==> src/rtl/mips_pkg.sv <==
// Shared MIPS decode definitions: opcode constants, ALU class encodings
// and the packed control word carried from the decoder to the register.
package mips_pkg;

    localparam logic [5:0] OP_RTYPE = 6'b000000;
    localparam logic [5:0] OP_LW    = 6'b100011;
    localparam logic [5:0] OP_SW    = 6'b101011;
    localparam logic [5:0] OP_BEQ   = 6'b000100;
    localparam logic [5:0] OP_ADDI  = 6'b001000;
    localparam logic [5:0] OP_J     = 6'b000010;

    // ALU-decoder class handed to the downstream ALU decoder.
    typedef enum logic [1:0] {
        ALUOP_ADD   = 2'b00,
        ALUOP_SUB   = 2'b01,
        ALUOP_FUNCT = 2'b10
    } alu_op_t;

    // Field order matches the flat word
    // {RegWrite, RegDst, ALUSrc, Branch, MemWrite, MemtoReg, ALUOp, Jump, Illegal}.
    typedef struct packed {
        logic    reg_write;
        logic    reg_dst;
        logic    alu_src;
        logic    branch;
        logic    mem_write;
        logic    mem_to_reg;
        alu_op_t alu_op;
        logic    jump;
        logic    illegal;
    } ctrl_word_t;

    // Pipeline bubble: nothing written, nothing branched, not flagged illegal.
    localparam ctrl_word_t CTRL_BUBBLE = '{
        reg_write:  1'b0,
        reg_dst:    1'b0,
        alu_src:    1'b0,
        branch:     1'b0,
        mem_write:  1'b0,
        mem_to_reg: 1'b0,
        alu_op:     ALUOP_ADD,
        jump:       1'b0,
        illegal:    1'b0
    };

endpackage

==> src/rtl/main_dec_comb.sv <==
// Purely combinational main decoder: opcode in, control word out.
// Unused fields are forced to 0 so no X can leak into the pipeline.
module main_dec_comb
    import mips_pkg::*;
(
    input  logic [5:0] op,
    output ctrl_word_t ctrl
);

    // Start from the bubble word and set only the fields each opcode needs.
    always_comb begin
        ctrl = CTRL_BUBBLE;
        case (op)
            OP_RTYPE: begin
                ctrl.reg_write = 1'b1;
                ctrl.reg_dst   = 1'b1;
                ctrl.alu_op    = ALUOP_FUNCT;
            end
            OP_LW: begin
                ctrl.reg_write  = 1'b1;
                ctrl.alu_src    = 1'b1;
                ctrl.mem_to_reg = 1'b1;
            end
            OP_SW: begin
                ctrl.alu_src   = 1'b1;
                ctrl.mem_write = 1'b1;
            end
            OP_BEQ: begin
                ctrl.branch = 1'b1;
                ctrl.alu_op = ALUOP_SUB;
            end
            OP_ADDI: begin
                ctrl.reg_write = 1'b1;
                ctrl.alu_src   = 1'b1;
            end
            OP_J: begin
                ctrl.jump = 1'b1;
            end
            default: begin
                // Unsupported opcode: behave as a bubble but raise the flag.
                ctrl.illegal = 1'b1;
            end
        endcase
    end

endmodule

==> src/rtl/main_dec.sv <==
// Registered main decoder: decodes Op one cycle ahead and holds the control
// word in a register with reset > Flush > Stall > load priority.
module main_dec
    import mips_pkg::*;
(
    input  logic       clk,
    input  logic       reset,
    input  logic [5:0] Op,
    input  logic       Stall,
    input  logic       Flush,
    output logic       MemtoReg,
    output logic       MemWrite,
    output logic       Branch,
    output logic       ALUSrc,
    output logic       RegDst,
    output logic       RegWrite,
    output logic       Jump,
    output logic [1:0] ALUOp,
    output logic       Illegal
);

    ctrl_word_t ctrl_next;
    ctrl_word_t ctrl_reg;

    main_dec_comb u_comb (
        .op   (Op),
        .ctrl (ctrl_next)
    );

    // Control register: Flush wins over Stall so a squashed slot never keeps
    // a stale instruction; Stall simply freezes the word.
    always_ff @(posedge clk) begin
        if (reset) begin
            ctrl_reg <= CTRL_BUBBLE;
        end else if (Flush) begin
            ctrl_reg <= CTRL_BUBBLE;
        end else if (!Stall) begin
            ctrl_reg <= ctrl_next;
        end
    end

    // Break the registered word out onto the individual control ports.
    always_comb begin
        RegWrite = ctrl_reg.reg_write;
        RegDst   = ctrl_reg.reg_dst;
        ALUSrc   = ctrl_reg.alu_src;
        Branch   = ctrl_reg.branch;
        MemWrite = ctrl_reg.mem_write;
        MemtoReg = ctrl_reg.mem_to_reg;
        ALUOp    = ctrl_reg.alu_op;
        Jump     = ctrl_reg.jump;
        Illegal  = ctrl_reg.illegal;
    end

endmodule

==> config.mk <==
export PLATFORM = ihp-sg13g2
export DESIGN_NAME = main_dec
export DESIGN_NICKNAME = d
export VERILOG_FILES = /design/src/rtl/mips_pkg.sv /design/src/rtl/main_dec_comb.sv /design/src/rtl/main_dec.sv
export SDC_FILE = /design/constraint.sdc
export NUM_CORES = 1
export LEC_CHECK = 0
export BUFFER_PORTS_ARGS = -buffer_cell sg13g2_buf_4
export CELL_PAD_IN_SITES_DETAIL_PLACEMENT = 0
export CELL_PAD_IN_SITES_GLOBAL_PLACEMENT = 1
export CORE_AREA = 35 35 98 101
export DETAILED_ROUTE_END_ITERATION = 10
export DIE_AREA = 0 0 133 136
export GPL_ROUTABILITY_DRIVEN = 0
export PLACE_DENSITY_LB_ADDON = 0.1
export SYNTH_ARGS = -nofsm -noshare
export SYNTH_HDL_FRONTEND = slang
export SYNTH_SLANG_ARGS = --single-unit
==> constraint.sdc <==
create_clock -name clk -period 1.59 [get_ports clk]
set_input_delay 0.0795 -clock clk [delete_from_list [all_inputs] [get_ports clk]]
set_output_delay 0.0795 -clock clk [all_outputs]
set_load 0.02 [all_outputs]
# --- Word level (Yosys, flattened, before mapping) ---
# Cells that the tools add are included.
totals:
  inputBits: 10
  reg_bits: 10
  wordCells: 28
  out_inout_bits: 10
classes:
  n_eq_ne: 5
  n_reduce_logical: 5
  n_mux: 9
ops:
  columns: ["operator", "count"]
  rows:
  - ["== test 6 bit (second input constant)", 2]
  - ["two-way mux 1 bit", 8]
  - ["== test 6 x 2 -> 1 bit (second input constant)", 1]
  - ["== test 6 x 3 -> 1 bit (second input constant)", 1]
  - ["== test 6 x 4 -> 1 bit (second input constant)", 1]
  - ["logical NOT 6 bit", 1]
  - ["OR reduction 3 bit", 2]
  - ["OR reduction 6 bit", 1]
  - ["case mux 2 bit (2 select lines)", 1]
  - ["OR reduction 2 bit", 1]

# --- Longest topological paths before layout ---
# Gate-level depths: netlist of run 1.
depth:
  ltp_word: 3
  mapped_depth: 4
  depth_no_buf: 4

# --- Hierarchy ---
# Synthesis of run 1 repeated with hierarchy kept, for this count alone.
unflattened:
  cells_unflattened: 69
  area_unflattened_um2: 1088.6
modules_own_cells:
  columns: ["module", "area_per_inst_um2", "seq_area_each_um2", "cells_per_inst", "n_inst"]
  rows:
  - ["main_dec", 861.8, 489.9, 45, 1]
  - ["main_dec_comb", 226.8, 0.0, 24, 1]

# --- Worst setup path before layout of run 1 ---
# Ideal clock, no wire load.
synth_timing:
  path_kind: "input -> register"
  startpoint: "input port Op[2]"
  endpoint: "register ctrl_reg, in the netlist ALUSrc"
  t_arrival_ps: 578
  required_time_ps: 1452
  stages: 4
  setup_time_ps: 138
  path_buffers: 0
  path_slack_ps: 874
  cell_sequence: "or3_1 -> o21ai_1 -> nand2_1 -> a221oi_1"
synth_via:
  elab_chain_len: 3
  word_cells_on_any_way: 5
  classes_between: "eq/ne: 3; mux: 1; reduce/logical: 1"
synth_rtl:
  columns: ["item", "line_no", "rtl"]
  rows:
  - ["start, declared", "main_dec.sv:8", "input logic [5:0] Op,"]
  - ["== test 6 bit or == test 6 x 4 -> 1 bit (tied branches)", "main_dec_comb.sv:13", "case (op)"]
  - ["OR reduction 3 bit (no source line) *", null, null]
  - ["two-way mux 1 bit *", "main_dec_comb.sv:13", null]
  - ["end signal, assigned", "main_dec.sv:38", "ctrl_reg <= ctrl_next;"]
  - ["end, declared", "main_dec.sv:23", "ctrl_word_t ctrl_reg;"]
# Mark *: on every way between the ends. The rest lies on a longest branch, timed or not.
# A chain may end at the register's enable or synchronous reset.

# --- Final worst setup path of run 1 ---
# Ends and elaborated chain as after synthesis.

==> results of run 1 <==
==> report_power, final <==
part           total, mW  switching [mW]  internal [mW]
Combinational     0.0446          0.0227         0.0219
Sequential         0.277         0.00155          0.275
Clock             0.0854          0.0478         0.0375
==> cells in the final DEF, fill, tap and decap left out, types with 2 or more instances in the layout <==
cell type  synthesis  layout
buf_4              0      19
dfrbpq_1           8       8
tiehi              1       8
nand2_1            7       7
nor2_1             5       5
nor2b_1            4       4
o21ai_1            3       3
a21oi_1            3       3
a22oi_1            3       3
inv_1              3       3
buf_2              0       3
nor4_1             2       2
or2_1              2       2
nor3_1             2       2
a221oi_1           2       2
==> logic make-up (layout without fill, tap and decap cells) <==
family	Yosys count	in the layout	share of synthesized area, %
AO/OA/AOI/OAI	11	11	14.8
buffers and inverters	7	26	5.77
flip-flops	8	8	49.9
other	1	8	0.924
AND/OR/NAND/NOR	25	25	28.6
==> per-layer routing <==
| layer | up-vias | share of wire [%] |
|---|---|---|
| Metal5 | - | 0 |
| Metal4 | 0 | 0.75 |
| Metal3 | 4 | 45 |
| Metal2 | 191 | 54 |
| Metal1 | 228 | - |
==> worst register-to-register path, stage delays in order, from the launching register on <==
cell and delay, ps:
dfrbpq_1 210, a21oi_1 70, a221oi_1 140
==> path summary, 6_finish.rpt <==
| check | from | to | slack [ps] | depth (start not counted) |
|---|---|---|---|---|
| worst min-delay path | Stall | MemtoReg | 120 | 3 |
| worst max-delay path | Op[2] | ALUSrc | 890 | 5 |
| worst max register to register | Illegal | Illegal | 1030 | 2 |
| worst min register to register | MemtoReg | MemtoReg | 310 | 2 |
==> sequential cells by signal, indices dropped and copies added, names as in the netlist <==
name / cells
MemtoReg: 1
Jump: 1
Illegal: 1
MemWrite: 1
RegDst: 1
ALUOp: 1
ALUSrc: 1
RegWrite: 1
==> per-stage QoR <==
stage | power (mW) | setup WS, ps | utilization [%]
6_report | 0.407 | 890 | 29.4
5_1_grt | 0.425 | 801 | 29.4
4_1_cts | 0.412 | 886 | 29.4
3_5_place_dp | 0.326 | 717 | 28.7
3_3_place_gp | 0.326 | 722 | 28.7
2_1_floorplan | 0.302 | 874 | -
==> cell type report <==
type	instances	area, sq um	share of cell area (%)
Clock buffer	3	27.2	2.44
Timing Repair Buffer	20	283	25.3
Sequential cell	8	392	35.1
Tie cell	8	58.1	5.19
Multi-Input combinational cell	36	341	30.5
Inverter	3	16.3	1.46
==> out/qor.tcl, run 1 <==
set qor(unrepaired_setup_endpoints_after_global_routing) {false}
set qor(num_vias) 423
set qor(mappedNetlistArea_sq_um) 786
set qor(grt.metal2_usage_pct) 4.01
set qor(synth_warnings) 1
set qor(clk_path_buf_depth) 2
set qor(detail_route.first_pass.iterations) 3
set qor(worst_slew_margin_relative_to_its_limit_pct) 90.4
set qor(wire_length_on_metal2_um) 1150
set qor(well_tap_count) 0
set qor(postLayoutCellArea_sq_mm) 0.00112
set qor(detail_route.wl_per_cell_um) 27.3
set qor(critical_path.startpoint_type) {input port}
set qor(cp-end-kind) {register}
set qor(netlist_top_cells_area) {dfrbpq_1 (50%), nand2_1 (6.5%), nor2_1 (4.6%)}
set qor(placement.io_buffers) 19
set qor(final-instance-count-excl-fill) 78
set qor(metal3RoutedLength_um) 963
set qor(global_route.usage.total_pct) 1.71
set qor(synth_largest_type_area_fraction_pct) 49.9
set qor(pin_count_of_the_biggest_net_entering_global_routing) 9
set qor(worst_ep_required_time_ps) 1610
set qor(worst_ep_arrival_time_ps) 720
set qor(drt-initial-drc-count) 11
set qor(use_metal3_pct) 2.95
set qor(place_inst) 75
set qor(htree_num_levels) 1
set qor(post-dp-hpwl_um) 1840
set qor(chipHeight_um) 136
set qor(core.rowCount) 16
set qor(floorplan_core_area_sq_mm) 0.00380
set qor(synth.ff_latch_count) 8
set qor(syn-mean-instance-area_sq_um) 15.1
set qor(nNetsFinal) 90
set qor(timing.clock.skew_ps) 0
set qor(clock_tree.root_cell) {buf_2}
set qor(drv_fanout) 0
set qor(dpl-instance-area_sq_mm) 0.00109
set qor(min_period_over_period_pct) 44.1
set qor(initial_antenna_violation_count) 0
set qor(drt_wl_total_um) 2130
set qor(grt.metal4_usage_pct) 0
set qor(period_needed_ps) 700
set qor(post_cts_hold_buffer_count) 0
set qor(ys.flop_type) {dfrbpq_1}
set qor(drt-vias-per-instance) 5.42
set qor(post_cts_resize_count) 0
set qor(fin_tns_setup_ps) 0
set qor(grt.busiest_layer) {Metal2}
set qor(timing.final.setup_violations) 0
set qor(detailroute.wirelength.metal4_um) 16
set qor(report.final.hold_viol_count) 0
set qor(max_clock_freq_mhz) 1430
set qor(design.portCount) 20
set qor(cp_cell_sequence) {buf_4, or3_1, o21ai_1, nand2_1, a221oi_1}
set qor(cts_inserted_buffers) 3
set qor(global_route.overflow_total) 0
set qor(synth.most_common_cell) {dfrbpq_1}
set qor(clk_pin_slew_ps) 50
set qor(syn_to_final_growth_pct) 42.3
set qor(worst_hold_margin_ps) 116
set qor(die_w_um) 133
set qor(worst_skew_pair.late_latency_ps) 160
set qor(grt_pass1_wl_um) 3140
set qor(drive_gt1_share_pct) 29.5
set qor(tritoncts) {done}
set qor(critPathMaxFanout) 5
set qor(critical-path-top-delay-family) {compound AO/OA/AOI/OAI gates}
set qor(synth_seq_area_share_pct) 49.9
set qor(synth_common_cells) {dfrbpq_1 (8), nand2_1 (7), nor2_1 (5)}
set qor(status) {finished clean}
set qor(drtAntennaViolNets) 0
set qor(post_synth_inst_count) 52
set qor(number_of_global_route_vias_before_repair) 462
set qor(worst_path_largest_cell_delay_ps) 210
set qor(initial_utilization_pct) 20.7
set qor(cts.sinks) 8
set qor(crit_buf_inv) 1
set qor(worstMarginPinSlew_ps) 240
set qor(detail_route.drc_violations) 0
set qor(power_density_mw_per_mm2) 364
set qor(p_leak_nw) 171
set qor(holdCritPathClass) {in2reg}
set qor(num_antenna_cells) 0
set qor(post-cts-setup-buffers) 0
set qor(die_area_sq_mm) 0.0181
set qor(ir_worst_vdd_mv) 1.57
set qor(setup.worst_path.class) {in2reg}
set qor(final.fill_count) 269
set qor(critical-path-slowest-cell) {o21ai_1}
set qor(synth.lib_cells_used.distinct) 17
set qor(max_cap_viol_count) 0
set qor(timing.final.max_slew_violations) 0
set qor(netlist.top_cell.by_area) {dfrbpq_1}
Power figures use the tool's default switching activity.
==> inputs of run 2 (changes only) <==
==> constraint.sdc (replaced) <==
create_clock -name clk -period 0.8 [get_ports clk]
set_input_delay 0.04 -clock clk [delete_from_list [all_inputs] [get_ports clk]]
set_output_delay 0.04 -clock clk [all_outputs]
set_load 0.02 [all_outputs]
==> out/qor.tcl, run 2 (synthesized netlist as in run 1, its figures left out) <==
set qor(unrepaired_setup_endpoints_after_global_routing) {false} ;# unchanged
set qor(max_clock_freq_mhz) 1690
set qor(drtAntennaViolNets) 0 ;# unchanged
set qor(pin_count_of_the_biggest_net_entering_global_routing) 9 ;# unchanged
set qor(status) {finished clean} ;# unchanged
set qor(grt_pass1_wl_um) 3030 ;# was 3140 um
set qor(critical_path.startpoint_type) {input port} ;# unchanged
set qor(timing.clock.skew_ps) 0 ;# unchanged
set qor(core.rowCount) 16 ;# unchanged
set qor(report.final.hold_viol_count) 0 ;# unchanged
set qor(global_route.overflow_total) 0 ;# unchanged
set qor(place_inst) 79 ;# was 75
set qor(critical_path.reg2reg.endpoint) {Illegal} ;# unchanged
set qor(detail_route.drc_violations) 0 ;# unchanged
set qor(internal-power_mw) 0.668 ;# was 0.334 mW
set qor(num_antenna_cells) 0 ;# unchanged
set qor(multi_input_area_sq_um) 341 ;# unchanged
set qor(use_metal3_pct) 2.79 ;# was 2.95%
set qor(design.portCount) 20 ;# unchanged
set qor(worst_hold_margin_ps) 72.0 ;# was 116 ps
set qor(fin_tns_setup_ps) 0 ;# unchanged
set qor(power.combinational.fraction_pct) 11.5 ;# was 11.0%
set qor(timing.final.max_slew_violations) 0 ;# unchanged
set qor(final.fill_count) 270 ;# was 269
set qor(max_cap_viol_count) 0 ;# unchanged
set qor(cp-end-kind) {register} ;# unchanged
set qor(drv_fanout) 0 ;# unchanged
set qor(well_tap_count) 0 ;# unchanged
set qor(setup.worst_path.class) {in2reg} ;# unchanged
set qor(worst_skew_pair.late_latency_ps) 150 ;# was 160 ps
set qor(cts.sinks) 8 ;# unchanged
set qor(htree_num_levels) 1 ;# unchanged
set qor(cts_inserted_buffers) 3 ;# unchanged
set qor(critPathMaxFanout) 5 ;# unchanged
set qor(reg2reg_depth) 2 ;# unchanged
set qor(floorplan_core_area_sq_mm) 0.00380 ;# unchanged
set qor(drt-vias-per-instance) 5.29 ;# was 5.42
set qor(crit_end) {ALUSrc} ;# unchanged
set qor(most_frequent_cells_in_the_layout) {buf_4 (19), dfrbpq_1 (8), tiehi (8)} ;# unchanged
set qor(post_layout_worst_setup_margin_ps) 208 ;# was 890 ps
set qor(grt.metal4_usage_pct) 0 ;# unchanged
set qor(clk_path_buf_depth) 2 ;# unchanged
set qor(post-layout-total-power_mw) 0.811 ;# was 0.407 mW
set qor(syn_to_final_growth_pct) 46.2 ;# was 42.3%
set qor(num_vias) 434 ;# was 423
set qor(worst_slew_margin_relative_to_its_limit_pct) 91.0 ;# was 90.4%
set qor(post-cts-setup-buffers) 0 ;# unchanged
set qor(worstMarginPinSlew_ps) 224 ;# was 240 ps
set qor(drt-initial-drc-count) 15 ;# was 11
set qor(grt.metal2_usage_pct) 3.93 ;# was 4.01%
set qor(setup_slack_of_the_most_critical_reg_to_reg_path_ps) 240 ;# was 1030 ps
set qor(drt_wl_total_um) 2110 ;# was 2130 um
set qor(final-instance-count-excl-fill) 82 ;# was 78
set qor(worst_ep_arrival_time_ps) 610 ;# was 720 ps
set qor(initial_antenna_violation_count) 0 ;# unchanged
set qor(net-switching-power_mw) 0.143 ;# was 0.0720 mW
set qor(p_leak_nw) 170 ;# was 171 nW
set qor(drive_gt1_share_pct) 29.3 ;# was 29.5%
set qor(post_cts_hold_buffer_count) 0 ;# unchanged
set qor(min_period_over_period_pct) 74.0
set qor(clock_tree.root_cell) {buf_2} ;# unchanged
set qor(power_density_mw_per_mm2) 706 ;# was 364 mW/mm^2
set qor(place_ws_ps) 44.2 ;# was 717 ps
set qor(die_area_sq_mm) 0.0181 ;# unchanged
set qor(most_common_cell_after_layout_fill_and_taps_aside) {buf_4} ;# unchanged
set qor(detail_route.wl_per_cell_um) 25.7 ;# was 27.3 um
set qor(die_w_um) 133 ;# unchanged
set qor(holdCritPathClass) {in2reg} ;# unchanged
set qor(pwr-share-clk_pct) 20.7 ;# was 21.0%
set qor(post_cts_resize_count) 0 ;# unchanged
set qor(crit_start) {Op[2]} ;# unchanged
set qor(nNetsFinal) 94 ;# was 90
set qor(global_route.usage.total_pct) 1.65 ;# was 1.71%
set qor(ir_worst_vdd_mv) 7.47 ;# was 1.57 mV
set qor(period_needed_ps) 592
set qor(share_of_power_burned_in_registers_pct) 67.7 ;# was 68.0%
set qor(timing.final.setup_violations) 0 ;# unchanged
set qor(initial_utilization_pct) 20.7 ;# unchanged
set qor(final-seq-area_sq_um) 392 ;# unchanged
set qor(grt.busiest_layer) {Metal2} ;# unchanged
set qor(placement.io_buffers) 19 ;# unchanged
set qor(number_of_global_route_vias_before_repair) 459 ;# was 462
set qor(rr_startpoint) {Illegal} ;# unchanged
set qor(clk_pin_slew_ps) 50 ;# about the same
set qor(switching_share_pct) 17.6 ;# was 17.7%
set qor(chipHeight_um) 136 ;# unchanged
set qor(worst_ep_required_time_ps) 820 ;# was 1610 ps
set qor(detail_route.first_pass.iterations) 3 ;# unchanged
set qor(post-dp-hpwl_um) 1830 ;# was 1840 um
set qor(tritoncts) {done} ;# unchanged
-- run 2: changes by cell type in the layout (fill, tap and decap cells not counted), sizes merged --
cell / delta
buf: +4
-- run 2: worst min path at each step --
stage             end  start  slack, ps  cells after the start
5_1_grt        ALUSrc  Op[3]         70                      3
3_5_place_dp   ALUSrc  Op[3]        240                      3
3_3_place_gp   ALUSrc  Op[3]        240                      3
4_1_cts        ALUSrc  Op[3]         70                      3
6_report       ALUSrc  Op[3]         70                      3
2_1_floorplan  ALUSrc  Op[3]        150                      2
-- run 2: metrics by stage --
step                      area (sq um)  util, %
after global routing              1150     30.2
after floorplan                    836        -
after global placement            1120     29.5
after CTS                         1150     30.2
final                             1150     30.2
after detailed placement          1120     29.5
-- run 2: power groups by stage --
| stage | combinational (mW) | sequential, mW | clock [mW] |
|---|---|---|---|
| 3_3_place_gp | 0.0958 | 0.558 | 0 |
| 3_5_place_dp | 0.0944 | 0.558 | 0 |
| 4_1_cts | 0.0948 | 0.549 | 0.177 |
| 2_1_floorplan | 0.0381 | 0.562 | 0 |
| 6_report | 0.0935 | 0.550 | 0.168 |
| 5_1_grt | 0.104 | 0.548 | 0.194 |
-- run 2: area by class of cell --
type                            instances  area share, %
Clock buffer                            3           2.37
Inverter                                3           1.42
Multi-Input combinational cell         36           29.7
Sequential cell                         8           34.1
Tie cell                                8           5.06
Timing Repair Buffer                   24           27.3
-- run 2: per-layer routing --
metal	vias to the layer above	wire [um]
Metal5	-	0
Metal4	0	33
Metal3	8	915
Metal2	191	1160
Metal1	235	-
-- run 2: critical path: stages --
cell and delay, ps:
buf_4 60, or3_1 150, o21ai_1 80, buf_2 110, nand2_1 60, a221oi_1 110
